`config.mk`:
```
export PLATFORM = ihp-sg13g2
export DESIGN_NAME = fetch_unit_flat
export DESIGN_NICKNAME = d
export VERILOG_FILES = /design/src/rtl/fetch_unit_if.sv /design/src/rtl/fetch_unit.sv /design/src/flat_wrapper.sv
export SDC_FILE = /design/constraint.sdc
export NUM_CORES = 1
export LEC_CHECK = 0
export BUFFER_PORTS_ARGS = -buffer_cell sg13g2_buf_1
export CORE_UTILIZATION = 56
export DETAILED_ROUTE_END_ITERATION = 6
export PLACE_DENSITY = 0.8
export SLEW_MARGIN = 20
export SYNTH_ARGS = -nofsm -noshare
export SYNTH_HDL_FRONTEND = slang
export SYNTH_SLANG_ARGS = --single-unit
```
`constraint.sdc`:
```
create_clock -name CLK -period 4.1 [get_ports CLK]
set_input_delay 0.41 -clock CLK [delete_from_list [all_inputs] [get_ports CLK]]
set_output_delay 0.41 -clock CLK [all_outputs]
set_load 0.01 [all_outputs]
```
`src/rtl/fetch_unit_if.sv`:
```
// Instruction-memory request/response bus between the fetch unit and memory.
// Latency: none, plain wires.
// Backpressure: memory holds ihit low to stall; the request stays asserted until ihit.
// Signals: iREN (read request), iaddr (word address), ihit (data valid), iload (data).
interface fetch_unit_if;
    logic        iREN;
    logic [31:0] iaddr;
    logic        ihit;
    logic [31:0] iload;

    modport master (output iREN, iaddr, input ihit, iload);
    modport slave  (input iREN, iaddr, output ihit, iload);
endinterface

```
`src/rtl/fetch_unit.sv`:
```
// Instruction fetch unit: fetches one word, holds it for decode, then steers the PC.
// Latency: instr_valid rises the cycle after ihit; sequential throughput is one instruction per two cycles.
// Backpressure: stall=1 freezes the held instruction and PC; a missing ihit keeps the request pending.
// Ports: CLK/RST (sync, active-high); imem = memory bus (master side);
//        imemload/instr_valid = held instruction to decode; stall, jmp, jmpr, b_eq,
//        b_ne, hlt, zero, rs_data = decode/ALU feedback; pc_plus4 = link value;
//        halted = HALT retired.
module fetch_unit #(
    parameter logic [31:0] PC_INIT = 32'h0000_0000
) (
    input  logic                CLK,
    input  logic                RST,
    fetch_unit_if.master        imem,
    output logic [31:0]         imemload,
    output logic                instr_valid,
    input  logic                stall,
    input  logic                jmp,
    input  logic                jmpr,
    input  logic                b_eq,
    input  logic                b_ne,
    input  logic                hlt,
    input  logic                zero,
    input  logic [31:0]         rs_data,
    output logic [31:0]         pc_plus4,
    output logic                halted
);

    typedef enum logic [1:0] {
        FETCH  = 2'd0,
        HOLD   = 2'd1,
        HALTED = 2'd2
    } state_t;

    state_t      r_state;
    state_t      w_next_state;
    logic [31:0] r_pc;
    logic [31:0] r_imemload;
    logic        r_instr_valid;

    logic [31:0] w_next_pc;
    logic [31:0] w_br_offset;
    logic [31:0] w_br_target;
    logic [31:0] w_jmp_target;
    logic [31:0] w_jr_target;
    logic        w_br_taken;
    logic        w_unused_rs;

    // ---------------- state register ----------------
    always_ff @(posedge CLK) begin
        if (RST) begin
            r_state <= FETCH;
        end else begin
            r_state <= w_next_state;
        end
    end

    // ---------------- next-state logic ----------------
    always_comb begin
        w_next_state = r_state;
        case (r_state)
            FETCH:   if (imem.ihit) w_next_state = HOLD;
            HOLD:    if (!stall)    w_next_state = hlt ? HALTED : FETCH;
            HALTED:  w_next_state = HALTED;
            default: w_next_state = FETCH;
        endcase
    end

    // ---------------- output logic ----------------
    always_comb begin
        imem.iREN = (r_state == FETCH);
        imem.iaddr = r_pc;
        halted = (r_state == HALTED);
    end

    // ---------------- PC datapath ----------------
    assign pc_plus4     = r_pc + 32'd4;
    assign w_br_offset  = {{14{r_imemload[15]}}, r_imemload[15:0], 2'b00};
    assign w_br_target  = pc_plus4 + w_br_offset;
    assign w_jmp_target = {pc_plus4[31:28], r_imemload[25:0], 2'b00};
    // Low bits of the register target are dropped to keep fetches word aligned.
    assign w_jr_target  = {rs_data[31:2], 2'b00};
    assign w_unused_rs  = ^rs_data[1:0];
    assign w_br_taken   = (b_eq & zero) | (b_ne & ~zero);

    // Halt keeps the PC pointing at the HALT instruction.
    always_comb begin
        w_next_pc = pc_plus4;
        if (hlt) begin
            w_next_pc = r_pc;
        end else if (jmpr) begin
            w_next_pc = w_jr_target;
        end else if (jmp) begin
            w_next_pc = w_jmp_target;
        end else if (w_br_taken) begin
            w_next_pc = w_br_target;
        end
    end

    // iload is only captured while a request is outstanding; control inputs
    // only matter while an instruction is held and decode is ready.
    always_ff @(posedge CLK) begin
        if (RST) begin
            r_pc          <= PC_INIT;
            r_imemload    <= 32'h0;
            r_instr_valid <= 1'b0;
        end else begin
            case (r_state)
                FETCH: begin
                    if (imem.ihit) begin
                        r_imemload    <= imem.iload;
                        r_instr_valid <= 1'b1;
                    end
                end
                HOLD: begin
                    if (!stall) begin
                        r_pc          <= w_next_pc;
                        r_instr_valid <= 1'b0;
                    end
                end
                default: ;
            endcase
        end
    end

    assign imemload    = r_imemload;
    assign instr_valid = r_instr_valid;

endmodule

```
`src/flat_wrapper.sv`:
```
// flat-port wrapper written by rule: the top's interface ports become plain ports
module fetch_unit_flat 
#(
    parameter logic [31:0] PC_INIT = 32'h0000_0000
)
  (CLK, RST, imemload, instr_valid, stall, jmp, jmpr, b_eq, b_ne, hlt, zero, rs_data, pc_plus4, halted, imem_iREN, imem_iaddr, imem_ihit, imem_iload);
  fetch_unit_if imem_i ();
  input  logic CLK;
  input  logic RST;
  output logic [31:0] imemload;
  output logic instr_valid;
  input  logic stall;
  input  logic jmp;
  input  logic jmpr;
  input  logic b_eq;
  input  logic b_ne;
  input  logic hlt;
  input  logic zero;
  input  logic [31:0] rs_data;
  output logic [31:0] pc_plus4;
  output logic halted;
  output wire logic [$bits(imem_i.iREN)-1:0] imem_iREN;
  output wire logic [$bits(imem_i.iaddr)-1:0] imem_iaddr;
  input wire logic [$bits(imem_i.ihit)-1:0] imem_ihit;
  input wire logic [$bits(imem_i.iload)-1:0] imem_iload;
  assign imem_iREN = imem_i.iREN;
  assign imem_iaddr = imem_i.iaddr;
  assign imem_i.ihit = imem_ihit;
  assign imem_i.iload = imem_iload;
  fetch_unit #(.PC_INIT(PC_INIT)) u_core (.CLK(CLK), .RST(RST), .imem(imem_i), .imemload(imemload), .instr_valid(instr_valid), .stall(stall), .jmp(jmp), .jmpr(jmpr), .b_eq(b_eq), .b_ne(b_ne), .hlt(hlt), .zero(zero), .rs_data(rs_data), .pc_plus4(pc_plus4), .halted(halted));
endmodule
```
======== Word-level counts from Yosys, hierarchy flattened ========
Cells that the tools add are included.
operators by class
  reductions and logical operators ........ 6
  add/subtract/negate cells ............... 2
  multiply operators ...................... 0
  shifts and indexed selects .............. 0
  multiplexer cells ....................... 10
  magnitude comparators ................... 0
  div/mod/pow operators ................... 0
  equality and inequality tests ........... 4
  bitwise gates (word level) .............. 6
operators with widths
  cell                   count
  $mux 32                3
  $add 32x3->32 const B  1
  $add 32x32->32         1
  $mux 2                 3
  $pmux 2 s3             1
  $reduce_and 3->1       2
  $reduce_and 2->1       2
  $not 1->1              3
  $and 1x1->1            2
  $eq 2x1->1 const B     1
  $eq 2x2->1 const B     1
  $logic_not 2->1        1
  $mux 1                 2
  $ne 2x1->1 const B     1
  $ne 2x2->1 const B     1
  $pmux 1 s2             1
  $reduce_bool 2->1      1
  $or 1x1->1             1
word-level totals
  bits in writable memories ............... 0
  bits in registers ....................... 67
  output and inout port bits .............. 99
  bits in latches ......................... 0
  input bits .............................. 74
  word-level logic and storage cells ...... 32
  bits in read-only memories .............. 0
  memories ................................ 0

======== Depth between registers and ports, before layout ========
Gate-level depths: netlist (run 1).
  depth after elaboration ................. 6
  depth in mapped cells ................... 16

======== Least setup slack after synthesis (run 1) ========
OpenSTA, ideal clock, no wires.
  path type ............................... reg-to-reg
  start ................................... register u_core.r_pc[8], in the netlist u_core.imem.iaddr[8]
  end ..................................... register u_core.r_pc[26], in the netlist u_core.imem.iaddr[26]
  cell stages (with the launch flop) ...... 16
  period minus slack after synthesis ...... 2.366 ns
  slack ................................... 1.734 ns
  buffers on the path ..................... 3
  arrival time ............................ 2.227 ns
  cell sequence ........................... dfrbpq_1 > buf_16 > and4_1 > buf_8 > and4_2 > xnor2_1 > inv_1 > nand3_1 > and2_1 > a221oi_1 > o21ai_1 > or4_1 > buf_2 > a22oi_1 > mux2_1 > a221oi_1
on the way
  longest elaborated chain between the ends .. 5
RTL lines
  what                    line                RTL
  start, declared         fetch_unit.sv:36    logic [31:0] r_pc;
  start signal, assigned  fetch_unit.sv:116   r_pc <= w_next_pc;
  $add 32x3->32           fetch_unit.sv:76    assign pc_plus4 = r_pc + 32'd4;
  net pc_plus4[12]        flat_wrapper.sv:20  output logic [31:0] pc_plus4;
  $add 32x32->32          fetch_unit.sv:78    assign w_br_target = pc_plus4 + w_br_offset;
  $mux 32                 fetch_unit.sv:94    end else if (w_br_taken) begin
  $mux 32                 fetch_unit.sv:92    end else if (jmp) begin
  $mux 32                 fetch_unit.sv:90    end else if (jmpr) begin
The timed path passes the listed nets, and every way through them passes these cells.
A chain may end at the register's enable or synchronous reset.

======== Worst setup path after layout (run 1) ========
  start ................................... register u_core.r_pc[4], in the netlist u_core.imem.iaddr[4]
  end ..................................... register u_core.r_pc[18], in the netlist u_core.imem.iaddr[18]
on the way
  longest elaborated chain between the ends .. 5
RTL lines
  what             line
  $add 32x3->32 *  fetch_unit.sv:76
  $add 32x32->32   fetch_unit.sv:78
  $mux 32 *        fetch_unit.sv:94
  $mux 32 *        fetch_unit.sv:92
  $mux 32 *        fetch_unit.sv:90
Mark *: on every way between the ends. The rest lies on a longest branch, timed or not.

==> results of run 1 <==
-- how the worst max path moves through the flow --
stage                                        to  cells after the start            startpoint
after CTS                 u_core.imem.iaddr[18]                     15  u_core.imem.iaddr[4]
final                     u_core.imem.iaddr[18]                     15  u_core.imem.iaddr[4]
after floorplan           u_core.imem.iaddr[26]                     15  u_core.imem.iaddr[8]
after global placement    u_core.imem.iaddr[18]                     16  u_core.imem.iaddr[4]
after detailed placement  u_core.imem.iaddr[18]                     14  u_core.imem.iaddr[4]
after global routing      u_core.imem.iaddr[18]                     14  u_core.imem.iaddr[4]
-- routing by layer --
layer / share of wire, % / track usage (%)
Metal2: 47 / 28.14
Metal3: 48 / 20.66
Metal4: 4.4 / 0.2284
Metal5: 0.16 / 0
-- final cells by class --
class | count | area [um2]
Clock buffer | 17 | 749.3
Multi-Input combinational cell | 692 | 6991
Sequential cell | 65 | 3184
Inverter | 47 | 261.3
Tie cell | 69 | 500.8
Fill cell | 1080 | 6398
Timing Repair Buffer | 244 | 1773
Clock inverter | 15 | 81.65
-- synthesized netlist by cell type, types with 24 or more instances --
| master | n |
|---|---|
| a221oi_1 | 26 |
| nor2_1 | 78 |
| nand2_1 | 122 |
| and2_1 | 32 |
| inv_1 | 44 |
| nand3_1 | 32 |
| a21oi_1 | 81 |
| nor3_1 | 43 |
| xnor2_1 | 24 |
| buf_1 | 66 |
| o21ai_1 | 66 |
| dfrbpq_1 | 65 |
-- critical path, cell delays in order, from the launching register on --
cell      delay, ps
dfrbpq_1        190
buf_1           170
and3_1          210
buf_1           170
buf_1           180
nand3_1         200
xnor2_1         280
a22oi_1         200
and2_1          120
a221oi_1        220
o21ai_1         200
nor4_1          570
buf_2           260
mux2_1          190
and4_1          110
nor4_1          140
-- power groups by stage --
stage	clock (uW)	combinational [uW]	sequential [uW]
final	852	245	920
after global routing	894	272	923
after CTS	862	242	920
after detailed placement	0	240	927
after global placement	0	236	926
after floorplan	0	172	922
-- state kept, by name (all words and copies together), names as in the netlist --
| signal | count |
|---|---|
| u_core.imem.iaddr | 30 |
| u_core.imemload | 32 |
| u_core.instr_valid | 1 |
| u_core.r_state | 2 |
-- per-stage QoR --
step | utilization, % | hold WS (ps) | instances | power [uW] | cell area [um2]
after floorplan | - | 302.9 | 971 | 1094 | 11970
final | 67.91 | 282.8 | 1149 | 2017 | 13540
after detailed placement | 63.75 | 293.0 | 1117 | 1167 | 12710
after global routing | 67.91 | 268.4 | 1149 | 2090 | 13540
after CTS | 67.91 | 266.5 | 1149 | 2024 | 13540
after global placement | 63.75 | 285.1 | 1117 | 1162 | 12710
-- cell families after synthesis --
group           Yosys count
compound gates          204
xor+xnor                 32
buf+inv                 145
flops                    65
mux                      26
other cells               2
simple gates            430
==> results.py, run 1 <==
metrics = {
    "clock_network": {
        "clockRootBuffer": "buf_8",
        "clk_latency_ps": 290,
        "cts_num_sinks": 65,
        "h-tree-depth": 4,
        "clk_pin_slew_ps": 30,
        "cts_setup_buffers": 0,
        "ctsHoldBuffers": 0,
        "cts_resized": 0,
        "cts_tree": "done",
        "cts.path.max_buffers": 2,
        "numCtsBuffers": 17,
    },
    "final_layout": {
        "layout-drive-gt1-share_pct": 2.872,
        "final_common_cell": "buf_1",
        "fin_nets": 1210,
        "final_cell_mix": "buf_1, nand2_1, a21oi_1, nor2_1, o21ai_1",
        "antenna_cells": 0,
        "area_growth_pct": 17.96,
    },
    "logic_synthesis": {
        "synth_area_um2": 11480,
        "synth_seq_cells": 65,
        "synthMuxAreaShare_pct": 4.995,
        "synth_top_area_share_pct": 27.74,
        "ys_seq_area_share_pct": 27.74,
        "ys.warnings.count": 1,
        "synth_compound_area_share_pct": 18.01,
        "synthTopCellsByArea": "dfrbpq_1, nand2_1, a21oi_1",
        "yosys.area_share.simple_pct": 33.84,
        "synth_xor_area_share_pct": 4.046,
        "ys.flop_type": "dfrbpq_1",
        "synthCells": 904,
        "synth_cell_type_count": 41,
        "synth_top_area_cell": "dfrbpq_1",
        "avgSynthCellArea_um2": 12.70,
        "synth_comb_area_leader": "simple AND/OR/NAND/NOR gates",
    },
    "status": {
        "violations": "max-fanout violations",
        "status": "complete, but fails checks",
    },
    "critical_path": {
        "crit_path_start_kind": "flip-flop",
        "rrSetupSlack_ps": 540,
        "timing.rr.end": "u_core.imem.iaddr[18]",
        "r2r-start": "u_core.imem.iaddr[4]",
        "crit_required_ps": 4240,
        "end_kind": "flip-flop",
        "path_class": "reg2reg",
        "worstPathArrival_ps": 3700,
        "reg2reg_depth": 15,
        "critPathMaxFanout": 8,
    },
    "global_route": {
        "grt_pass1_wl_um": 44140,
        "antenna_found_initial": 0,
        "grt_usage_pct": 12.08,
        "overflow": 0,
        "grt_pass1_vias": 6875,
        "grt_max_degree": 17,
    },
    "drt": {
        "firstDrtPassIters": 5,
        "viasPerCell": 6.052,
        "first_iter_violations": 456,
        "ant_nets": 0,
        "remaining_drc_errors": 0,
        "metal2_length_um": 13590,
        "wirelength_um": 28740,
        "wl_per_cell_um": 25.01,
        "vias": 6954,
        "dr_wl_metal3_um": 13840,
        "wl_metal4_um": 1253,
    },
    "floorplan": {
        "core_um2": 19940,
        "initial_core_util_pct": 57.58,
        "num_rows": 37,
        "die_h_um": 178.2,
        "pin_count": 173,
        "die_area_um2": 31750,
        "die-width_um": 178.2,
        "nWellTaps": 0,
    },
    "timing": {
        "period_share_pct": 86.74,
        "fin_skew_ps": 5.315,
        "slew_headroom_pct": 73.94,
        "layout_setup_ws_ps": 543.6,
        "finalHoldViolCount": 0,
        "drv_fanout": 1,
        "grt_setup_unrepaired": "false",
        "timing.setup.tns_ps": 0,
        "max_slew.worst_pin.slew_ps": 653.4,
        "slew_viol_final": 0,
        "final-setup-viol-count": 0,
        "max_freq_mhz": 281.2,
        "final.min_clock_period_ps": 3556,
    },
    "placement": {
        "dp_slack_ps": 695.3,
        "routabilityCongestion": 0.5595,
        "io_buffers": 166,
        "dpl.hpwl_um": 22930,
    },
    "power": {
        "power_leakage_uw": 0.4572,
        "switching_share_pct": 21.54,
        "power_frac_comb_pct": 12.2,
        "intPower_uw": 1582,
        "p_seq_share_pct": 45.6,
        "power.density_nw_per_um2": 149.0,
        "p_switching_uw": 434.5,
        "peakVddDrop_uv": 3888,
        "power_frac_clock_pct": 42.2,
    },
    "hold_path": {
        "hold_path_depth": 3,
        "hold_class": "in2reg",
        "hp-start": "imem_iload[3]",
        "holdPathEnd": "u_core.imemload[3]",
    },
    "run": {
        "max_cap_viol_count": 0,
    },
}
(Power assumes the default switching activity.)
==> run 2: changes to the inputs <==
- clock period: 4.1 -> 4.5 ns (I/O delays scaled with it)
==> run 2 against run 1 <==
Effect of this change:
- the flow still finishes with violations (max-fanout violations)
- sequential power down 8.8%
- register-to-register slack better by 280 ps
- design area about the same
- sequential cell count unchanged
- cell count about the same
- setup slack better by 280 ps
- utilization about the same
- via count up 1.2%
- fmax down 3.2%
- critical endpoint unchanged
- largest power group unchanged
==> results.py, run 2 (synthesis results as in run 1) <==
metrics = {
    "floorplan": {
        "num_rows": 37,
        "pin_count": 173,
        "die_area_um2": 31750,
        "die-width_um": 178.2,
        "core_um2": 19940,
        "die_h_um": 178.2,
        "initial_core_util_pct": 57.58,
        "nWellTaps": 0,
    },
    "drt": {
        "ant_nets": 0,
        "dr_wl_metal3_um": 13620,
        "wl_per_cell_um": 25.06,
        "vias": 7040,
        "wl_metal4_um": 1508,
        "first_iter_violations": 442,
        "viasPerCell": 6.122,
        "metal2_length_um": 13630,
        "wirelength_um": 28820,
        "firstDrtPassIters": 7,
        "remaining_drc_errors": 0,
    },
    "clock_network": {
        "clockRootBuffer": "buf_8",
        "clk_latency_ps": 290,
        "cts.path.max_buffers": 2,
        "numCtsBuffers": 17,
        "cts_setup_buffers": 0,
        "h-tree-depth": 4,
        "ctsHoldBuffers": 0,
        "clk_pin_slew_ps": 30,
        "cts_tree": "done",
        "cts_num_sinks": 65,
        "cts_resized": 0,
    },
    "power": {
        "intPower_uw": 1441,
        "power_frac_comb_pct": 12.2,
        "power_frac_clock_pct": 42.2,
        "p_seq_share_pct": 45.6,
        "power.density_nw_per_um2": 135.6,
        "peakVddDrop_uv": 3716,
        "switching_share_pct": 21.52,
        "p_switching_uw": 395.3,
        "power_leakage_uw": 0.4501,
        "p_total_uw": 1837,
    },
    "final_layout": {
        "fin_nets": 1211,
        "final_cell_mix": "buf_1, nand2_1, a21oi_1, nor2_1, o21ai_1",
        "area_growth_pct": 18.00,
        "fin_area_um2": 13550,
        "largest_reg_flops": 32,
        "layout-drive-gt1-share_pct": 2.783,
        "final_common_cell": "buf_1",
        "antenna_cells": 0,
    },
    "status": {
        "violations": "max-fanout violations",
        "status": "complete, but fails checks",
    },
    "timing": {
        "max_slew.worst_pin.slew_ps": 845.9,
        "fin_skew_ps": 5.136,
        "timing.hold.ws_ps": 296.7,
        "grt_setup_unrepaired": "false",
        "slew_headroom_pct": 66.26,
        "max_freq_mhz": 272.1,
        "slew_viol_final": 0,
        "final.min_clock_period_ps": 3675,
        "period_share_pct": 81.67,
        "final-setup-viol-count": 0,
        "finalHoldViolCount": 0,
        "timing.setup.tns_ps": 0,
        "drv_fanout": 1,
    },
    "critical_path": {
        "crit_required_ps": 4650,
        "crit_path_start_kind": "flip-flop",
        "critPathMaxFanout": 8,
        "cp_num_buf_inv": 4,
        "cp_slowest_cell": "nor4_1",
        "worstPathArrival_ps": 3820,
        "crit_top_cell": "buf_1",
        "path_class": "reg2reg",
        "end_kind": "flip-flop",
        "critical-path-top-delay-family": "simple AND/OR/NAND/NOR gates",
        "worstPathCellList": "buf_1 > and3_1 > buf_1 > buf_1 > nand3_1 > xnor2_1 > a22oi_1 > and2_1 > a221oi_1 > o21ai_1 > nor4_1 > buf_1 > mux2_1 > and4_1 > nor4_1",
        "max_stage_delay_ps": 710,
    },
    "placement": {
        "placed_area_um2": 12720,
        "dpl.hpwl_um": 23130,
        "routabilityCongestion": 0.5569,
        "io_buffers": 166,
    },
    "global_route": {
        "grt_max_degree": 17,
        "antenna_found_initial": 0,
        "grt_usage_pct": 12.30,
        "overflow": 0,
        "grt_pass1_vias": 6915,
        "grt_pass1_wl_um": 45150,
    },
    "hold_path": {
        "hold_class": "reg2reg",
    },
    "run": {
        "max_cap_viol_count": 0,
    },
}
[run 2: changes by cell type in the layout (fill, tap and decap cells not counted)]
cell   change
buf_1      +2
buf_2      -1
[run 2: power groups by stage]
stage	clock network, uW	registers, uW	logic (uW)
final	775	839	223
after global routing	809	842	250
after CTS	784	838	221
after detailed placement	0	845	219
after global placement	0	844	215
after floorplan	0	840	156
[run 2: worst paths after layout]
check | startpoint | to | slack, ps | depth (start not counted)
worst min-delay path | u_core.imemload[29] | u_core.imemload[29] | 300 | 2
worst max-delay path | u_core.imem.iaddr[4] | u_core.imem.iaddr[18] | 820 | 15
worst min register to register | u_core.imemload[29] | u_core.imemload[29] | 300 | 2
worst max register to register | u_core.imem.iaddr[4] | u_core.imem.iaddr[18] | 820 | 15
[run 2: metrics by stage]
stage | worst slack, ps | instances | util [%]
finish | 824.6 | 1150 | 67.94
global route | 510.7 | 1150 | 67.94
CTS | 948.3 | 1150 | 67.94
detailed placement | 1001 | 1118 | 63.77
global placement | 1087 | 1118 | 63.77
floorplan | 2135 | 971 | -
[run 2: cell type report]
type | instances | area, um2
fillers | 1109 | 6392
clock buffers | 17 | 749.3
tie cells | 69 | 500.8
clock inverters | 15 | 81.65
multi-input cells | 692 | 6991
flip-flops and latches | 65 | 3184
repair buffers | 245 | 1778
inverters | 47 | 261.3
[run 2: layer usage]
layer | vias to the layer above | global-route usage, % | share of wire [%]
Metal2 | 3131 | 29.34 | 47
Metal4 | 8 | 0 | 5.2
Metal1 | 3590 | - | -
Metal3 | 311 | 20.67 | 47
Metal5 | - | 0 | 0.22
[run 2: tightest hold or removal path, stage by stage, from the launching register on]
cell,delay (ps)
dfrbpq_1,170
nand2_1,30
a21oi_1,50
==> run 3: changes to the inputs <==
- clock period: 4.5 -> 3.4 ns (I/O delays scaled with it)
==> run 3 against run 2 <==
Effect of this change:
- the flow still finishes with violations (max-fanout violations)
- die area did not move
- largest power group unchanged
- power rose by 33%
- design area rose by 0.27%
- sequential share of layout area fell by 0.063 points
- register-to-register slack got worse by 470 ps
- fmax rose by 21%
- clock skew fell by 2.2 ps
==> results.py, run 3 (synthesis results as in run 1) <==
metrics = {
    "floorplan": {
        "initial_core_util_pct": 57.58,
        "nWellTaps": 0,
        "core_um2": 19940,
        "pin_count": 173,
        "die_area_um2": 31750,
        "die_h_um": 178.2,
        "die-width_um": 178.2,
        "num_rows": 37,
    },
    "clock_network": {
        "clockRootBuffer": "buf_8",
        "h-tree-depth": 4,
        "numCtsBuffers": 17,
        "cts_num_sinks": 65,
        "ctsHoldBuffers": 0,
        "cts_setup_buffers": 0,
        "clk_pin_slew_ps": 30,
        "cts_resized": 0,
        "clk_latency_ps": 290,
        "cts.path.max_buffers": 2,
        "cts_tree": "done",
    },
    "timing": {
        "final-setup-viol-count": 0,
        "final.min_clock_period_ps": 3044,
        "finalHoldViolCount": 0,
        "slew_headroom_pct": 82.62,
        "grt_setup_unrepaired": "false",
        "max_slew.worst_pin.slew_ps": 435.8,
        "timing.setup.tns_ps": 0,
        "max_freq_mhz": 328.5,
        "layout_setup_ws_ps": 356.2,
        "slew_viol_final": 0,
        "drv_fanout": 1,
        "period_share_pct": 89.52,
        "timing.hold.ws_ps": 213.8,
        "fin_skew_ps": 2.973,
    },
    "placement": {
        "io_buffers": 166,
        "routabilityCongestion": 0.5541,
        "placed_area_um2": 12740,
        "dpl.hpwl_um": 23550,
        "dp_slack_ps": 314.8,
    },
    "drt": {
        "vias": 7012,
        "wirelength_um": 29120,
        "viasPerCell": 6.082,
        "wl_per_cell_um": 25.26,
        "remaining_drc_errors": 0,
        "ant_nets": 0,
        "first_iter_violations": 575,
        "firstDrtPassIters": 5,
    },
    "power": {
        "p_switching_uw": 533.3,
        "power_frac_comb_pct": 12.2,
        "peakVddDrop_uv": 16200,
        "power_leakage_uw": 0.4476,
        "power.density_nw_per_um2": 179.8,
        "p_seq_share_pct": 45.5,
        "power_frac_clock_pct": 42.4,
        "p_total_uw": 2442,
        "intPower_uw": 1909,
        "switching_share_pct": 21.83,
    },
    "final_layout": {
        "fin_nets": 1214,
        "area_growth_pct": 18.32,
        "antenna_cells": 0,
        "fin_area_um2": 13580,
        "final_cell_mix": "buf_1, nand2_1, a21oi_1, nor2_1, o21ai_1",
        "layout-drive-gt1-share_pct": 3.036,
        "final_common_cell": "buf_1",
        "largest_reg_flops": 32,
    },
    "critical_path": {
        "crit_required_ps": 3540,
        "end_kind": "flip-flop",
        "critPathMaxFanout": 7,
        "max_stage_delay_ps": 350,
        "cp_slowest_cell": "a221oi_1",
        "worstPathArrival_ps": 3190,
        "crit_path_start_kind": "flip-flop",
        "path_class": "reg2reg",
        "worstPathCellList": "buf_1 > and4_1 > nand3_1 > xnor2_1 > a22oi_1 > a221oi_1 > o21ai_1 > nor4_2 > buf_1 > mux2_1 > and4_1 > nor4_1",
    },
    "global_route": {
        "grt_pass1_wl_um": 44820,
        "grt_usage_pct": 12.25,
        "antenna_found_initial": 0,
        "grt_pass1_vias": 6868,
        "overflow": 0,
        "grt_max_degree": 17,
    },
    "hold_path": {
        "hold_class": "in2reg",
    },
    "run": {
        "max_cap_viol_count": 0,
    },
    "status": {
        "status": "complete, but fails checks",
        "violations": "max-fanout violations",
    },
}
[run 3: cell types whose count changed in the layout (fill, tap and decap cells not counted)]
cell    delta
buf_1      +1
nor4_2     +1
nor4_1     -1
buf_2      +2
[run 3: layer usage]
layer / part of all wire (%) / track usage [%] / wire length [um] / up-vias
Metal2: 48 / 28.73 / 13980 / 3159
Metal1: - / - / - / 3599
Metal5: 0 / 0 / 0 / -
Metal4: 4.6 / 0.2284 / 1331 / 0
Metal3: 47 / 20.81 / 13820 / 254
[run 3: cell type report]
cell class,count,area (um2)
Clock buffer,17,749.3
Inverter,47,261.3
Multi-Input combinational cell,692,7002
Fill cell,1106,6356
Timing Repair Buffer,248,1804
Clock inverter,15,81.65
Sequential cell,65,3184
Tie cell,69,500.8
[run 3: final timing paths]
check	from	slack (ps)	cells after the start	endpoint
min	imem_iload[29]	210	3	u_core.imemload[29]
max reg2reg	u_core.imem.iaddr[7]	360	12	u_core.imem.iaddr[18]
max	u_core.imem.iaddr[7]	360	12	u_core.imem.iaddr[18]
min reg2reg	u_core.imemload[29]	300	2	u_core.imemload[29]
[run 3: power by group through the flow]
stage | Sequential [uW] | Combinational [uW] | Clock [uW]
global route | 1110 | 330 | 1080
detailed placement | 1120 | 290 | 0
finish | 1110 | 297 | 1040
global placement | 1120 | 285 | 0
CTS | 1110 | 292 | 1050
floorplan | 1110 | 207 | 0
[run 3: per-stage QoR]
step                cells  util (%)
finish               1153     68.12
floorplan             971         -
global route         1153     68.12
global placement     1121     63.90
CTS                  1153     68.07
detailed placement   1121     63.90
[run 3: critical path, delay by kind of cell (launching register included)]
kind | cells | cell delay, ps
simple gates | 5 | 1040
compound gates | 3 | 770
buf+inv | 2 | 380
xor+xnor | 1 | 270
flops | 1 | 210
mux | 1 | 210
